The PDK used here is IHP SG13G2 with a modified .lib file: the timing, capacitance and power values were changed, while the .lef, .gds and wire RC files are unchanged. All results below are for the modified .lib, and differ from what the original PDK gives.

**src/rtl/regfile_writeback_ctrl.sv**
```systemverilog
// regfile_writeback_ctrl
//   Write-side controller for the 32x32 register file. Buffers one writeback
//   request per source (load, jal link, ALU), arbitrates among them and drives
//   the single register-file write port with at most one registered write per
//   clock. Two combinational bypass queries return the youngest value not yet
//   committed to the register file.
//
// Ports
//   clk, reset                      clock, async active-high reset
//   alu_valid/ready/dest/data/funct ALU result request (funct 8 = jr, no write)
//   ld_valid/ready/dest/data        load result request
//   link_valid/ready/link_pc        jal link request, writes link_pc+4 to LINK_REG
//   RegWrite/inC/out                registered register-file write port
//   q_rs_addr/hit/data              bypass query A
//   q_rt_addr/hit/data              bypass query B
module regfile_writeback_ctrl #(
  parameter int         STARVE_LIMIT = 4,
  parameter logic [4:0] LINK_REG     = 5'd31
) (
  input  logic        clk,
  input  logic        reset,
  input  logic        alu_valid,
  output logic        alu_ready,
  input  logic [4:0]  alu_dest,
  input  logic [31:0] alu_data,
  input  logic [5:0]  alu_funct,
  input  logic        ld_valid,
  output logic        ld_ready,
  input  logic [4:0]  ld_dest,
  input  logic [31:0] ld_data,
  input  logic        link_valid,
  output logic        link_ready,
  input  logic [31:0] link_pc,
  output logic        RegWrite,
  output logic [4:0]  inC,
  output logic [31:0] out,
  input  logic [4:0]  q_rs_addr,
  output logic        q_rs_hit,
  output logic [31:0] q_rs_data,
  input  logic [4:0]  q_rt_addr,
  output logic        q_rt_hit,
  output logic [31:0] q_rt_data
);

  localparam int SW = $clog2(STARVE_LIMIT + 1);
  localparam logic [SW-1:0] STARVE_INIT = SW'(STARVE_LIMIT);
  localparam int LD = 0;
  localparam int LK = 1;
  localparam int AL = 2;

  logic [2:0]    hold_v;
  logic [4:0]    hold_dest   [3];
  logic [31:0]   hold_data   [3];
  // Down-counter of losses still tolerated; zero means the entry is starved.
  logic [SW-1:0] starve_left [3];
  // age_q[0]: load older than link, [1]: load older than alu, [2]: link older than alu
  logic [2:0]    age_q;

  // older[i][j] = entry i is older than entry j (only meaningful when both held)
  logic [2:0]    older [3];
  logic [2:0]    eligible;
  logic [2:0]    starved;
  logic [2:0]    grant;
  logic [2:0]    acc;
  logic [2:0]    keep;
  logic [4:0]    new_dest [3];
  logic [31:0]   new_data [3];
  logic [4:0]    win_dest;
  logic [31:0]   win_data;

  assign older[LD] = {age_q[1], age_q[0], 1'b0};
  assign older[LK] = {age_q[2], 1'b0, ~age_q[0]};
  assign older[AL] = {1'b0, ~age_q[2], ~age_q[1]};

  always_comb begin
    eligible = '0;
    starved  = '0;
    for (int i = 0; i < 3; i++) begin
      eligible[i] = hold_v[i];
      // an older pending write to the same register must commit first
      for (int j = 0; j < 3; j++) begin
        if (j != i && hold_v[j] && hold_dest[j] == hold_dest[i] && older[j][i])
          eligible[i] = 1'b0;
      end
      starved[i] = eligible[i] && (starve_left[i] == '0);
    end

    grant = '0;
    if (starved != '0) begin
      if (starved[LD])      grant[LD] = 1'b1;
      else if (starved[LK]) grant[LK] = 1'b1;
      else                  grant[AL] = 1'b1;
    end else if (eligible[LD]) begin
      grant[LD] = 1'b1;
    end else if (eligible[LK]) begin
      grant[LK] = 1'b1;
    end else if (eligible[AL]) begin
      grant[AL] = 1'b1;
    end
  end

  always_comb begin
    win_dest = '0;
    win_data = '0;
    for (int i = 0; i < 3; i++) begin
      if (grant[i]) begin
        win_dest = hold_dest[i];
        win_data = hold_data[i];
      end
    end
  end

  assign ld_ready   = ~reset & (~hold_v[LD] | grant[LD]);
  assign link_ready = ~reset & (~hold_v[LK] | grant[LK]);
  assign alu_ready  = ~reset & (~hold_v[AL] | grant[AL]);

  assign acc[LD] = ld_valid & ld_ready;
  assign acc[LK] = link_valid & link_ready;
  assign acc[AL] = alu_valid & alu_ready;

  // jr and writes to r0 are accepted but never occupy an entry
  assign keep[LD] = acc[LD] & (ld_dest != 5'd0);
  assign keep[LK] = acc[LK] & (LINK_REG != 5'd0);
  assign keep[AL] = acc[AL] & (alu_funct != 6'd8) & (alu_dest != 5'd0);

  assign new_dest[LD] = ld_dest;
  assign new_dest[LK] = LINK_REG;
  assign new_dest[AL] = alu_dest;
  assign new_data[LD] = ld_data;
  assign new_data[LK] = link_pc + 32'd4;
  assign new_data[AL] = alu_data;

  always_ff @(posedge clk or posedge reset) begin
    if (reset) begin
      hold_v   <= '0;
      age_q    <= '0;
      RegWrite <= 1'b0;
      inC      <= '0;
      out      <= '0;
      for (int i = 0; i < 3; i++) begin
        hold_dest[i]   <= '0;
        hold_data[i]   <= '0;
        starve_left[i] <= STARVE_INIT;
      end
    end else begin
      for (int i = 0; i < 3; i++) begin
        if (keep[i]) begin
          hold_v[i]      <= 1'b1;
          hold_dest[i]   <= new_dest[i];
          hold_data[i]   <= new_data[i];
          starve_left[i] <= STARVE_INIT;
        end else if (grant[i]) begin
          hold_v[i]      <= 1'b0;
          starve_left[i] <= STARVE_INIT;
        end else if (hold_v[i] && starve_left[i] != '0) begin
          starve_left[i] <= starve_left[i] - SW'(1);
        end
      end

      // A newly loaded entry is younger than anything already held; among
      // same-edge loads the lower source index is the older one.
      if (keep[LD] | keep[LK]) age_q[0] <= keep[LK];
      if (keep[LD] | keep[AL]) age_q[1] <= keep[AL];
      if (keep[LK] | keep[AL]) age_q[2] <= keep[AL];

      if (grant != '0) begin
        RegWrite <= 1'b1;
        inC      <= win_dest;
        out      <= win_data;
      end else begin
        RegWrite <= 1'b0;
      end
    end
  end

  logic [4:0]  q_addr [2];
  logic [1:0]  q_hit;
  logic [31:0] q_data [2];

  assign q_addr[0] = q_rs_addr;
  assign q_addr[1] = q_rt_addr;

  always_comb begin
    logic [2:0] match;
    logic       youngest;
    match    = '0;
    youngest = 1'b0;
    q_hit    = '0;
    for (int q = 0; q < 2; q++) begin
      q_data[q] = '0;
      for (int i = 0; i < 3; i++)
        match[i] = hold_v[i] && (hold_dest[i] == q_addr[q]) && (q_addr[q] != 5'd0);
      for (int i = 0; i < 3; i++) begin
        youngest = 1'b1;
        for (int j = 0; j < 3; j++) begin
          if (j != i && match[j] && older[i][j])
            youngest = 1'b0;
        end
        if (match[i] && youngest) begin
          q_hit[q]  = 1'b1;
          q_data[q] = hold_data[i];
        end
      end
      if (!q_hit[q] && RegWrite && (inC == q_addr[q]) && (q_addr[q] != 5'd0)) begin
        q_hit[q]  = 1'b1;
        q_data[q] = out;
      end
    end
  end

  assign q_rs_hit  = q_hit[0];
  assign q_rs_data = q_data[0];
  assign q_rt_hit  = q_hit[1];
  assign q_rt_data = q_data[1];

endmodule

```
**config.mk**
```make
export PLATFORM = ihp-sg13g2
export DESIGN_NAME = regfile_writeback_ctrl
export DESIGN_NICKNAME = d
export VERILOG_FILES = /design/src/rtl/regfile_writeback_ctrl.sv
export SDC_FILE = /design/constraint.sdc
export NUM_CORES = 1
export LEC_CHECK = 0
export ABC_AREA = 1
export BUFFER_PORTS_ARGS = -buffer_cell sg13g2_buf_2
export CAP_MARGIN = 20
export CORE_MARGIN = 35
export CORE_UTILIZATION = 46
export DETAILED_ROUTE_END_ITERATION = 8
export LIB_FILES = /design/modified/sg13g2_stdcell_typ_1p20V_25C.lib
export PLACE_DENSITY = 0.8
export SYNTH_ARGS = -nofsm -noshare
export SYNTH_HDL_FRONTEND = slang
export SYNTH_SLANG_ARGS = --single-unit
```
**constraint.sdc**
```tcl
create_clock -name clk -period 11.3 [get_ports clk]
set_input_delay 1.695 -clock clk [delete_from_list [all_inputs] [get_ports clk]]
set_output_delay 1.695 -clock clk [all_outputs]
set_load 0.005 [all_outputs]
```
**ihp-sg13g2_excerpts/config.mk**
```make
# Some lines of ihp-sg13g2/config.mk
# The design's config.mk overrides what is set with ?=.
export DONT_USE_CELLS += \
sg13g2_lgcp_1 \
sg13g2_sighold \
sg13g2_slgcp_1 \
sg13g2_dfrbp_2
export CORE_MARGIN ?= 17.5
export PLACE_DENSITY ?= 0.65
export MIN_ROUTING_LAYER    ?= Metal2
export MAX_ROUTING_LAYER    ?= Metal5
```
**ihp-sg13g2_excerpts/tech.lef**
```lef
# Some lines of ihp-sg13g2/lef/sg13g2_tech.lef
LAYER Metal2
  TYPE ROUTING ;
  DIRECTION VERTICAL ;
  PITCH 0.48 ;
  WIDTH 0.20 ;
END Metal2
LAYER Metal3
  TYPE ROUTING ;
  DIRECTION HORIZONTAL ;
  PITCH 0.42 ;
  WIDTH 0.20 ;
END Metal3
LAYER Metal4
  TYPE ROUTING ;
  DIRECTION VERTICAL ;
  PITCH 0.48 ;
  WIDTH 0.20 ;
END Metal4
LAYER Metal5
  TYPE ROUTING ;
  DIRECTION HORIZONTAL ;
  PITCH 0.42 ;
  WIDTH 0.20 ;
END Metal5
# Some lines of ihp-sg13g2/lef/sg13g2_stdcell.lef
SITE CoreSite
  CLASS CORE ;
  SIZE 0.48 BY 3.78 ;
END CoreSite
```
**ihp-sg13g2_excerpts/setRC.tcl**
```tcl
# Some lines of ihp-sg13g2/setRC.tcl
# kohm/um and pF/um, for estimates until the routed wires are extracted.
set_layer_rc -layer Metal2 -resistance 2.53519E-03 -capacitance 1.69121E-04
set_layer_rc -layer Metal3 -resistance 1.54329E-03 -capacitance 1.82832E-04
set_layer_rc -layer Metal4 -resistance 6.31424E-04 -capacitance 1.66454E-04
set_layer_rc -layer Metal5 -resistance 6.84051E-04 -capacitance 8.57431E-05
set_wire_rc -signal -resistance 2.07259E-03 -capacitance 1.73072E-04
set_wire_rc -clock -resistance 2.48603E-03 -capacitance 1.44812E-04
```
**ihp-sg13g2_excerpts/modified/cells.lib**
```liberty
/* Modified .lib (not the original IHP SG13G2 values) */
/* Excerpt of the modified library that the flow read. Cells: for some kinds of gate, the type with
   the most total area after synthesis. Some cells of the worst setup path after synthesis are
   included. Some of that path's arcs have their delay table, with only the index points near the
   path's slews and loads. Where several tables fit an arc's edges, the slowest sets its delay;
   tables that set no delay on this path are left out. The other tables are samples, cut to their
   first index points. Other cells, attributes and tables are omitted. */
/* /design/modified/sg13g2_stdcell_typ_1p20V_25C.lib (modified) */
library (sg13g2_stdcell_typ_1p20V_25C) {
  delay_model : table_lookup;
  capacitive_load_unit (1,pf);
  leakage_power_unit : "1pW";
  time_unit : "1ns";
  voltage_unit : "1V";
  input_threshold_pct_fall : 50;
  input_threshold_pct_rise : 50;
  nom_voltage : 1.2;
  output_threshold_pct_fall : 50;
  output_threshold_pct_rise : 50;
  slew_lower_threshold_pct_fall : 20;
  slew_lower_threshold_pct_rise : 20;
  slew_upper_threshold_pct_fall : 80;
  slew_upper_threshold_pct_rise : 80;
  power_lut_template (POWER_7x7ds1) {
    variable_1 : input_transition_time;
    variable_2 : total_output_net_capacitance;
  }
  lu_table_template (TIMING_DELAY_7x7ds1) {
    variable_1 : input_net_transition;
    variable_2 : total_output_net_capacitance;
  }
  power_lut_template (passive_POWER_7x1ds1) {
    variable_1 : input_transition_time;
  }
  cell (sg13g2_a22oi_1) {
    area : 10.8486;
    cell_leakage_power : 81.9304;
    pin (Y) {
      direction : "output";
      function : "!((A1*A2)+(B1*B2))";
      timing () {
        related_pin : "B2";
        timing_sense : negative_unate;
        timing_type : combinational;
        when : "(A1 * !A2)";
        cell_rise (TIMING_DELAY_7x7ds1) {
          index_1 ("0.0186, 0.0966");
          index_2 ("0.001, 0.0234, 0.039");
          values ( \
            "0.0845569, 0.313635, 0.469415", \
            "0.132723, 0.37481, 0.531193" \
          );
        }
      }
    }
    pin (A1) {
      direction : "input";
      capacitance : 0.00232771;
    }
    pin (A2) {
      direction : "input";
      capacitance : 0.00232177;
    }
    pin (B1) {
      direction : "input";
      capacitance : 0.0022784;
    }
    pin (B2) {
      direction : "input";
      capacitance : 0.00226154;
    }
  }
  cell (sg13g2_and3_1) {
    area : 12.7008;
    cell_leakage_power : 80.6641;
    pin (X) {
      direction : "output";
      function : "(A*B*C)";
      timing () {
        related_pin : "A";
        timing_sense : positive_unate;
        timing_type : combinational;
        cell_rise (TIMING_DELAY_7x7ds1) {
          index_1 ("0.0186, 0.0966");
          index_2 ("0.001, 0.0234");
          values ( \
            "0.0952944, 0.175438", \
            "0.129002, 0.209687" \
          );
        }
      }
    }
    pin (A) {
      direction : "input";
      capacitance : 0.00258643;
    }
    pin (B) {
      direction : "input";
      capacitance : 0.0025647;
    }
    pin (C) {
      direction : "input";
      capacitance : 0.00257293;
    }
  }
  cell (sg13g2_buf_1) {
    area : 7.2576;
    cell_leakage_power : 72.8092;
    pin (X) {
      direction : "output";
      function : "A";
    }
    pin (A) {
      direction : "input";
      capacitance : 0.00192388;
    }
  }
  cell (sg13g2_buf_2) {
    area : 9.072;
    pin (X) {
      direction : "output";
      function : "A";
      timing () {
        related_pin : "A";
        timing_sense : positive_unate;
        timing_type : combinational;
        cell_rise (TIMING_DELAY_7x7ds1) {
          index_1 ("0.0186, 0.0966, 0.174");
          index_2 ("0.001, 0.0468");
          values ( \
            "0.0605538, 0.136298", \
            "0.100989, 0.177901", \
            "0.127152, 0.205663" \
          );
        }
      }
    }
    pin (A) {
      direction : "input";
      capacitance : 0.00222637;
    }
  }
  cell (sg13g2_dfrbpq_1) {
    area : 48.9888;
    cell_leakage_power : 260.363;
    pin (Q) {
      direction : "output";
      function : "IQ";
      timing () {
        related_pin : "CLK";
        timing_sense : non_unate;
        timing_type : rising_edge;
        cell_rise (TIMING_DELAY_7x7ds1) {
          index_1 ("0.0186, 0.0966, 0.174");
          index_2 ("0.001, 0.0234, 0.039");
          values ( \
            "0.289177, 0.409879, 0.490013", \
            "0.358684, 0.480449, 0.560798", \
            "0.406171, 0.527713, 0.608041" \
          );
        }
      }
    }
    pin (CLK) {
      direction : "input";
      capacitance : 0.00193878;
      internal_power () {
        rise_power (passive_POWER_7x1ds1) {
          index_1 ("0.0186, 0.0966");
          values ( \
            "0.00684902, 0.00660951" \
          );
        }
      }
    }
    pin (D) {
      direction : "input";
      capacitance : 0.000993734;
    }
    pin (RESET_B) {
      direction : "input";
      capacitance : 0.00356066;
    }
    ff (IQ,IQN) {
      clear : "RESET_B'";
      clocked_on : "CLK";
      next_state : "D";
    }
  }
  cell (sg13g2_inv_1) {
    area : 5.4432;
    cell_leakage_power : 31.5016;
    pin (Y) {
      direction : "output";
      function : "!(A)";
      internal_power () {
        related_pin : "A";
        rise_power (POWER_7x7ds1) {
          index_1 ("0.0186, 0.0966, 0.174");
          index_2 ("0.001, 0.0234, 0.039");
          values ( \
            "0.0013969, 0.00179633, 0.00179084", \
            "0.00139649, 0.00157398, 0.00164451", \
            "0.00156529, 0.00152274, 0.00156534" \
          );
        }
      }
    }
    pin (A) {
      direction : "input";
      capacitance : 0.00255203;
    }
  }
  cell (sg13g2_inv_2) {
    area : 7.2576;
    pin (Y) {
      direction : "output";
      function : "!(A)";
      timing () {
        related_pin : "A";
        timing_sense : negative_unate;
        timing_type : combinational;
        cell_rise (TIMING_DELAY_7x7ds1) {
          index_1 ("0.0186, 0.0966");
          index_2 ("0.001, 0.0468");
          values ( \
            "0.0239616, 0.112965", \
            "0.0451091, 0.169799" \
          );
        }
      }
    }
    pin (A) {
      direction : "input";
      capacitance : 0.00505064;
    }
  }
  cell (sg13g2_mux2_1) {
    area : 18.144;
    cell_leakage_power : 157.657;
    pin (X) {
      direction : "output";
      function : "(!S*A0)+(S*A1)";
      timing () {
        related_pin : "A0";
        timing_sense : positive_unate;
        timing_type : combinational;
        cell_rise (TIMING_DELAY_7x7ds1) {
          index_1 ("0.0186, 0.0966");
          index_2 ("0.001, 0.0234");
          values ( \
            "0.104979, 0.198819", \
            "0.152169, 0.246451" \
          );
        }
      }
    }
    pin (A0) {
      direction : "input";
      capacitance : 0.00214102;
    }
    pin (A1) {
      direction : "input";
      capacitance : 0.00222115;
    }
    pin (S) {
      direction : "input";
      capacitance : 0.00388874;
    }
  }
  cell (sg13g2_nand2_1) {
    area : 7.2576;
    cell_leakage_power : 61.7467;
    pin (Y) {
      direction : "output";
      function : "!(A*B)";
    }
    pin (A) {
      direction : "input";
      capacitance : 0.00210673;
    }
    pin (B) {
      direction : "input";
      capacitance : 0.00217403;
    }
  }
  cell (sg13g2_nand4_1) {
    area : 10.8864;
    pin (Y) {
      direction : "output";
      function : "!(A*B*C*D)";
      timing () {
        related_pin : "A";
        timing_sense : negative_unate;
        timing_type : combinational;
        cell_fall (TIMING_DELAY_7x7ds1) {
          index_1 ("0.0966, 0.174");
          index_2 ("0.001, 0.0234");
          values ( \
            "0.12326, 0.398861", \
            "0.15052, 0.448063" \
          );
        }
      }
    }
    pin (A) {
      direction : "input";
      capacitance : 0.00209585;
    }
    pin (B) {
      direction : "input";
      capacitance : 0.00219755;
    }
    pin (C) {
      direction : "input";
      capacitance : 0.00221122;
    }
    pin (D) {
      direction : "input";
      capacitance : 0.00218952;
    }
  }
  cell (sg13g2_nor2_1) {
    area : 7.2576;
    cell_leakage_power : 53.071;
    pin (Y) {
      direction : "output";
      function : "!(A+B)";
      internal_power () {
        related_pin : "B";
        rise_power (POWER_7x7ds1) {
          index_1 ("0.0186, 0.0966, 0.174");
          index_2 ("0.001, 0.0234");
          values ( \
            "0.00161027, 0.00191146", \
            "0.00155014, 0.00172886", \
            "0.00166122, 0.00171292" \
          );
        }
      }
    }
    pin (A) {
      direction : "input";
      capacitance : 0.00252376;
    }
    pin (B) {
      direction : "input";
      capacitance : 0.00242282;
    }
  }
  cell (sg13g2_nor4_1) {
    area : 10.8864;
    pin (Y) {
      direction : "output";
      function : "!(A+B+C+D)";
      timing () {
        related_pin : "D";
        timing_sense : negative_unate;
        timing_type : combinational;
        cell_rise (TIMING_DELAY_7x7ds1) {
          index_1 ("0.0186, 0.0966");
          index_2 ("0.001, 0.0234");
          values ( \
            "0.0826876, 0.395193", \
            "0.111059, 0.424746" \
          );
        }
      }
    }
    pin (A) {
      direction : "input";
      capacitance : 0.002479;
    }
    pin (B) {
      direction : "input";
      capacitance : 0.00249249;
    }
    pin (C) {
      direction : "input";
      capacitance : 0.00246703;
    }
    pin (D) {
      direction : "input";
      capacitance : 0.00235105;
    }
  }
  cell (sg13g2_o21ai_1) {
    area : 9.072;
    cell_leakage_power : 72.1848;
    pin (Y) {
      direction : "output";
      function : "!((A1+A2)*B1)";
      timing () {
        related_pin : "B1";
        timing_sense : negative_unate;
        timing_type : combinational;
        when : "(!A1 * A2)";
        cell_fall (TIMING_DELAY_7x7ds1) {
          index_1 ("0.0966, 0.174");
          index_2 ("0.001, 0.0234");
          values ( \
            "0.0733857, 0.235814", \
            "0.0891698, 0.284081" \
          );
        }
      }
    }
    pin (A1) {
      direction : "input";
      capacitance : 0.00313554;
    }
    pin (A2) {
      direction : "input";
      capacitance : 0.00310676;
    }
    pin (B1) {
      direction : "input";
      capacitance : 0.00298496;
    }
  }
  cell (sg13g2_or4_1) {
    area : 14.5152;
    cell_leakage_power : 94.3228;
    pin (X) {
      direction : "output";
      function : "(A+B+C+D)";
      timing () {
        related_pin : "A";
        timing_sense : positive_unate;
        timing_type : combinational;
        cell_rise (TIMING_DELAY_7x7ds1) {
          index_1 ("0.0186, 0.0966, 0.174");
          index_2 ("0.001, 0.0234");
          values ( \
            "0.0817355, 0.166001", \
            "0.133862, 0.217943", \
            "0.169883, 0.255458" \
          );
        }
      }
    }
    pin (A) {
      direction : "input";
      capacitance : 0.00219967;
    }
    pin (B) {
      direction : "input";
      capacitance : 0.00212258;
    }
    pin (C) {
      direction : "input";
      capacitance : 0.00209473;
    }
    pin (D) {
      direction : "input";
      capacitance : 0.00202495;
    }
  }
  cell (sg13g2_xnor2_1) {
    area : 14.5152;
    cell_leakage_power : 196.715;
    pin (Y) {
      direction : "output";
      function : "!(A^B)";
      timing () {
        related_pin : "A";
        timing_sense : non_unate;
        timing_type : combinational;
        cell_rise (TIMING_DELAY_7x7ds1) {
          index_1 ("0.0186, 0.0966, 0.174");
          index_2 ("0.001, 0.0234, 0.039");
          values ( \
            "0.0652753, 0.223698, 0.331616", \
            "0.0983254, 0.2623, 0.370655", \
            "0.118857, 0.29564, 0.404932" \
          );
        }
      }
    }
    pin (A) {
      direction : "input";
      capacitance : 0.00410391;
    }
    pin (B) {
      direction : "input";
      capacitance : 0.00371447;
    }
  }
}
```
# results with the modified .lib
* After elaboration in Yosys (flattened, before gate mapping) *
Cells that the tools add are included.

storage, ports and cells
  flip-flop bits (word level) = 160
  latch bits = 0
  memory bits (writable) = 0
  bits in read-only memories = 0
  bits of input ports = 127
  output and inout bits = 107
  logic and storage cells = 199
  memories kept = 0

cells by class
  add/sub/neg operators = 4
  multipliers = 0
  divide/modulo/power cells = 0
  order comparisons = 0
  equality and inequality tests = 15
  shifts and indexed selects = 0
  muxes and demuxes = 66
  bitwise gates (word level) = 22
  reduce and logical (&&, ||, !) cells = 74

operators with widths
  cell                                                                 count
  32-bit 2-to-1 mux                                                    11
  5-bit == test                                                        14
  1-bit logical AND                                                    54
  1-bit 2-to-1 mux                                                     40
  32-bit by 3-bit adder with 32-bit output (second input constant)     1
  3-bit 2-to-1 mux                                                     10
  3-bit nonzero test                                                   8
  5-bit nonzero test                                                   4
  5-bit 2-to-1 mux                                                     3
  1-bit AND                                                            9
  3-bit logical NOT                                                    3
  3-bit by 1-bit subtractor with 3-bit output (second input constant)  3
  1-bit inverter                                                       7
  6-bit by 4-bit != test with 1-bit output (second input constant)     1
  1-bit bitwise OR                                                     6
  2-bit nonzero test                                                   3
  2-bit 2-to-1 mux                                                     2
  1-bit logical NOT                                                    2

* Depth between registers and ports, before layout *
  depth in word-level cells = 15
  depth in mapped cells = 23
  depth with buffers taken out = 20

* Least setup slack after synthesis *
Ideal clock, no wire load.

  path kind = input -> output
  start point = input port q_rs_addr[2]
  end point = output port q_rs_data[10]
  data arrival time = 3.556 ns
  required time = 9.605 ns
  slack = 6.049 ns
  stages = 16
  path buffers = 2
  cell sequence = buf_2 > inv_1 > a22oi_1 > o21ai_1 > nor4_1 > nand4_1 > a21o_1 > nor2_1 > inv_2 > nand3_1 > nor2_1 > inv_2 > buf_2 > nor2_1 > nor4_1 > inv_1

on the way
  word-level cells in the longest chain between the ends = 15
  elaborated cells on any way between the ends = 37
  classes of those cells = eq/ne: 4; mux: 13; reduce/logical: 20

RTL lines
  item                            RTL line  text
  start, declared                 37        input logic [4:0] q_rs_addr,
  5-bit == test                   192       match[i] = hold_v[i] && (hold_dest[i] == q_addr[q]) && (q_addr[q] != 5'd0);
  1-bit logical AND (2 in a row)  192
  1-bit logical AND               196       if (j != i && match[j] && older[i][j])
  1-bit 2-to-1 mux (2 in a row)   196
  1-bit logical AND               199       if (match[i] && youngest) begin
  1-bit 2-to-1 mux (3 in a row)   199
  1-bit logical NOT               204       if (!q_hit[q] && RegWrite && (inC == q_addr[q]) && (q_addr[q] != 5'd0)) begin
  1-bit logical AND (3 in a row)  204
  32-bit 2-to-1 mux (*)           204
  end, declared                   39        output logic [31:0] q_rs_data,

Mark *: on every way between the ends. The rest lies on a longest branch, timed or not.

* Worst setup path in the final report *
  start point = input port q_rs_addr[2]
  end point = output port q_rs_data[26]

The elaborated chain is that of the path after synthesis.

* Cells and area after synthesis, for the excerpt's cell types *
instances and area
  cell                           count  total area (µm²)
  dfrbpq_1                       160    7838.2
  nor2_1                         306    2220.8
  inv_1                          265    1442.4
  nand2_1                        147    1066.9
  o21ai_1                        115    1043.3
  nor4_1                         69     751.2
  a22oi_1                        41     444.8
  buf_1                          52     377.4
  buf_2                          26     235.9
  xnor2_1                        16     232.2
  mux2_1                         7      127.0
  nand4_1                        8      87.1
  or4_1                          3      43.5
  and3_1                         2      25.4
  inv_2                          3      21.8
  types not in the excerpt (18)  182    1926.9
  all cells                      1402   17884.8

* Worst setup path after synthesis, arc by arc *
Ideal clock, no wire load.

launch
  path kind = input -> output
  arrival at the input port = 1.6950 ns

arcs
  cell     pins   edge in and out  input slew (ns)  output load (pF)  cell delay (ns)
  buf_2    A->X   rise->rise       0.0000           0.0171            0.0775
  inv_1    A->Y   rise->fall       0.0493           0.0052            0.0526
  a22oi_1  B2->Y  fall->rise       0.0376           0.0031            0.1178
  o21ai_1  B1->Y  rise->fall       0.1219           0.0023            0.0884
  nor4_1   D->Y   fall->rise       0.0641           0.0021            0.1149
  nand4_1  A->Y   rise->fall       0.1200           0.0043            0.1729
  a21o_1   B1->X  fall->fall       0.1467           0.0044            0.2559
  nor2_1   B->Y   fall->rise       0.0591           0.0190            0.1844
  inv_2    A->Y   rise->fall       0.2024           0.0201            0.1247
  nand3_1  B->Y   fall->rise       0.0906           0.0041            0.0976
  nor2_1   B->Y   rise->fall       0.0866           0.0186            0.1140
  inv_2    A->Y   fall->rise       0.0934           0.0194            0.0938
  buf_2    A->X   rise->rise       0.0784           0.0248            0.1315
  nor2_1   B->Y   rise->fall       0.0679           0.0023            0.0455
  nor4_1   D->Y   fall->rise       0.0319           0.0026            0.1098
  inv_1    A->Y   rise->fall       0.1256           0.0050            0.0794

at the end point
  data arrival time = 3.5556 ns
  required time = 9.6050 ns
  slack = 6.0494 ns

# results with the modified .lib
==> results.sh <==
export IMPL_outcome="complete, but fails checks"
export IMPL_failed_checks="max-fanout violations"
export IMPL_clock_root_buffer="buf_8"
export IMPL_worstPathCellList="buf_2, inv_1, a22oi_1, o21ai_1, nor4_1, nand4_1, a21o_1, nor2_1, inv_2, nand3_1, nor2_1, inv_2, buf_1, buf_1, buf_1, nor2_1, nor4_1, inv_1, buf_2"
export IMPL_synth_common_cells="nor2_1 (306), inv_1 (265), dfrbpq_1 (160), nand2_1 (147), o21ai_1 (115)"
export IMPL_synth_cells=1402
export IMPL_slew_headroom_pct=77.2
export IMPL_post_route_period_util_pct=58.4
export IMPL_clock_path_buffers=3
export IMPL_required_ps=9610
export IMPL_antenna_cells=0
export IMPL_fp_dieH_um=267
export IMPL_cp_end_kind="primary output"
export IMPL_power_frac_comb_pct=34.7
export IMPL_leakage_nw=989
export IMPL_yosys_warnings=1
export IMPL_via_count=10600
export IMPL_nFillCells=2184
export IMPL_wl_metal4_um=3120
export IMPL_ys_types=33
export IMPL_synth_top_area_share_pct=43.8
export IMPL_overflow=0
export IMPL_min_period_ps=6600
export IMPL_avgSynthCellArea_um2=12.8
export IMPL_p_int_mw=1.41
export IMPL_postRouteAntennaNets=0
export IMPL_cp_slowest_stage_delay_ps=350
export IMPL_power_density_mw_per_mm2=101
export IMPL_r2r_slack_ps=6800
export IMPL_ys_flop_type="dfrbpq_1"
export IMPL_timing_fmax_mhz=151
export IMPL_dp_hpwl_um=44200
export IMPL_yosys_area_top_type="dfrbpq_1"
export IMPL_fin_nets=1841
export IMPL_synth_seq_cells=160
export IMPL_numCtsBuffers=49
export IMPL_critPathSlowestCell="a21o_1"
export IMPL_io_pins=234
export IMPL_avgRoutedWirePerCell_um=31.2
export IMPL_synth_nets=1529
export IMPL_row_count=51
export IMPL_seqPwrFrac_pct=38.5
export IMPL_cts_tree="built"
export IMPL_rsz0062_at_grt="no"
export IMPL_gp_congestion=0.588
export IMPL_clock_power_share_pct=26.8
export IMPL_dr_wl_metal3_um=24500
export IMPL_post_cts_setup_buffers=0
export IMPL_cts_htree_levels=5
export IMPL_syn_to_final_growth_pct=20.8
export IMPL_cts_sinks=160
export IMPL_cp_num_buf_inv=9
export IMPL_clock_skew_ps=7.48
export IMPL_hold_viol=0
export IMPL_wirelength_um=53500
export IMPL_remaining_drc_errors=0
export IMPL_synth_cell_area_mm2=0.0179
export IMPL_swShare_pct=35.6
export IMPL_grt_usage_pct=9.57
export IMPL_drv_fanout=1
export IMPL_metal2Wirelength_um=25700
export IMPL_slew_violations=0
export IMPL_ys_top_cells_by_area="dfrbpq_1 (44%), nor2_1 (12%), inv_1 (8.1%)"
export IMPL_grt_max_degree=17
export IMPL_antenna_found_initial=0
export IMPL_hold_class="flop to flop"
export IMPL_power_switching_mw=0.780
export IMPL_via_per_inst=6.20
export IMPL_die_area_mm2=0.0714
export IMPL_synth_most_common_cell="nor2_1"
export IMPL_first_global_vias=10400
export IMPL_path_max_fanout=8
export IMPL_multi_input_comb_area_mm2=0.00785
export IMPL_initialDrtViolationCount=692
export IMPL_start_kind="input port"
export IMPL_num_tap_cells=0
export IMPL_worst_pin_slew_ps=571
export IMPL_portBuffers=233
export IMPL_coreArea_mm2=0.0379
export IMPL_drive_above_1_share_pct=17.4
export IMPL_ir_worst_vdd_uv=1610
export IMPL_ctsResizeCount=0
export IMPL_initial_utilization_pct=47.1
export IMPL_cp_top_family="simple AND/OR/NAND/NOR gates"
export IMPL_setup_viol=0
export IMPL_seq_area_mm2=0.00784
export IMPL_maxCapViolations=0
export IMPL_die_w_um=267
export IMPL_grt_pass1_wl_um=78700
export IMPL_fin_tns_setup_ps=0
export IMPL_cts_hold_buffers=0
export IMPL_path_class="input port to primary output"
export IMPL_firstDrtPassIters=4
export IMPL_clk_latency_ps=380
export IMPL_finalPower_mw=2.19
export IMPL_ys_seq_area_share_pct=43.8
export IMPL_cp_arrival_ps=4910
export IMPL_clk_pin_slew_ps=30
[stage by stage]
step           util, %  area (um2)  cells  hold slack (ps)  setup WS, ps
3_3_place_gp      53.0       20100   1663              495          5110
2_1_floorplan        -       17900   1402              469          6050
6_report          56.9       21600   1712              512          4700
3_5_place_dp      53.0       20100   1663              494          4870
5_1_grt           56.9       21600   1712              552          4340
4_1_cts           56.9       21600   1712              510          4830
[final timing paths]
check	start	to	depth (start not counted)
max	q_rs_addr[2]	q_rs_data[26]	19
min	hold_data[60]$_DFFE_PP0P_	hold_data[60]$_DFFE_PP0P_	2
max in group asynchronous	reset	hold_data[49]$_DFFE_PP0P_	8
max reg2reg	hold_dest[1]$_DFFE_PP0P_	hold_data[43]$_DFFE_PP0P_	23
min in group asynchronous	reset	age_q[0]$_DFFE_PP0P_	2
min reg2reg	hold_data[60]$_DFFE_PP0P_	hold_data[60]$_DFFE_PP0P_	2
[area by class of cell]
cell class / instances / share of cell area, %
clock buffers: 49 / 6.96
inverters: 268 / 6.78
multi-input cells: 888 / 36.4
flip-flops and latches: 160 / 36.3
repair buffers: 347 / 13.6
[cells in the final DEF (no fill, tap or decap), types with 19 or more instances in the layout]
cell,n
nor2_1,306
inv_1,265
buf_2,233
dfrbpq_1,160
nand2_1,147
o21ai_1,115
buf_1,114
nor4_1,69
nand3_1,47
a22oi_1,41
a21oi_1,35
buf_8,33
nor3_1,19
[sequential cells by signal, indices dropped and copies added (netlist names)]
name         cells
starve_left      9
inC              5
hold_v           3
RegWrite         1
age_q            3
hold_dest       11
out             32
hold_data       96
[cells by family after synthesis]
kind of cell	after synthesis	synth area share [%]
AND/OR/NAND/NOR	647	29.6
buffers and inverters	354	12.3
AO/OA/AOI/OAI	209	11.5
flip-flops	160	43.8
XOR/XNOR	25	2.03
multiplexers	7	0.710
[worst min-delay path: cells and delay by family, from the launching register on]
family	cells	cell delay [ps]
DFF	1	320
and+or+nand+nor	2	130
[per-layer routing]
metal,global-route usage (%),up-vias,share of wire (%)
Metal1,-,5203,-
Metal2,22.8,4926,48
Metal3,15.7,473,46
Metal4,0.364,13,5.8
Metal5,0.0618,-,0.28
[power groups by stage]
| stage | Combinational (mW) | Sequential, mW | Clock (mW) |
|---|---|---|---|
| CTS | 0.752 | 0.838 | 0.587 |
| global placement | 0.726 | 0.836 | 0 |
| global route | 0.859 | 0.861 | 0.613 |
| finish | 0.759 | 0.842 | 0.587 |
| detailed placement | 0.749 | 0.840 | 0 |
| floorplan | 0.437 | 0.792 | 0 |
Note: power is estimated with default switching activity, not from simulation.
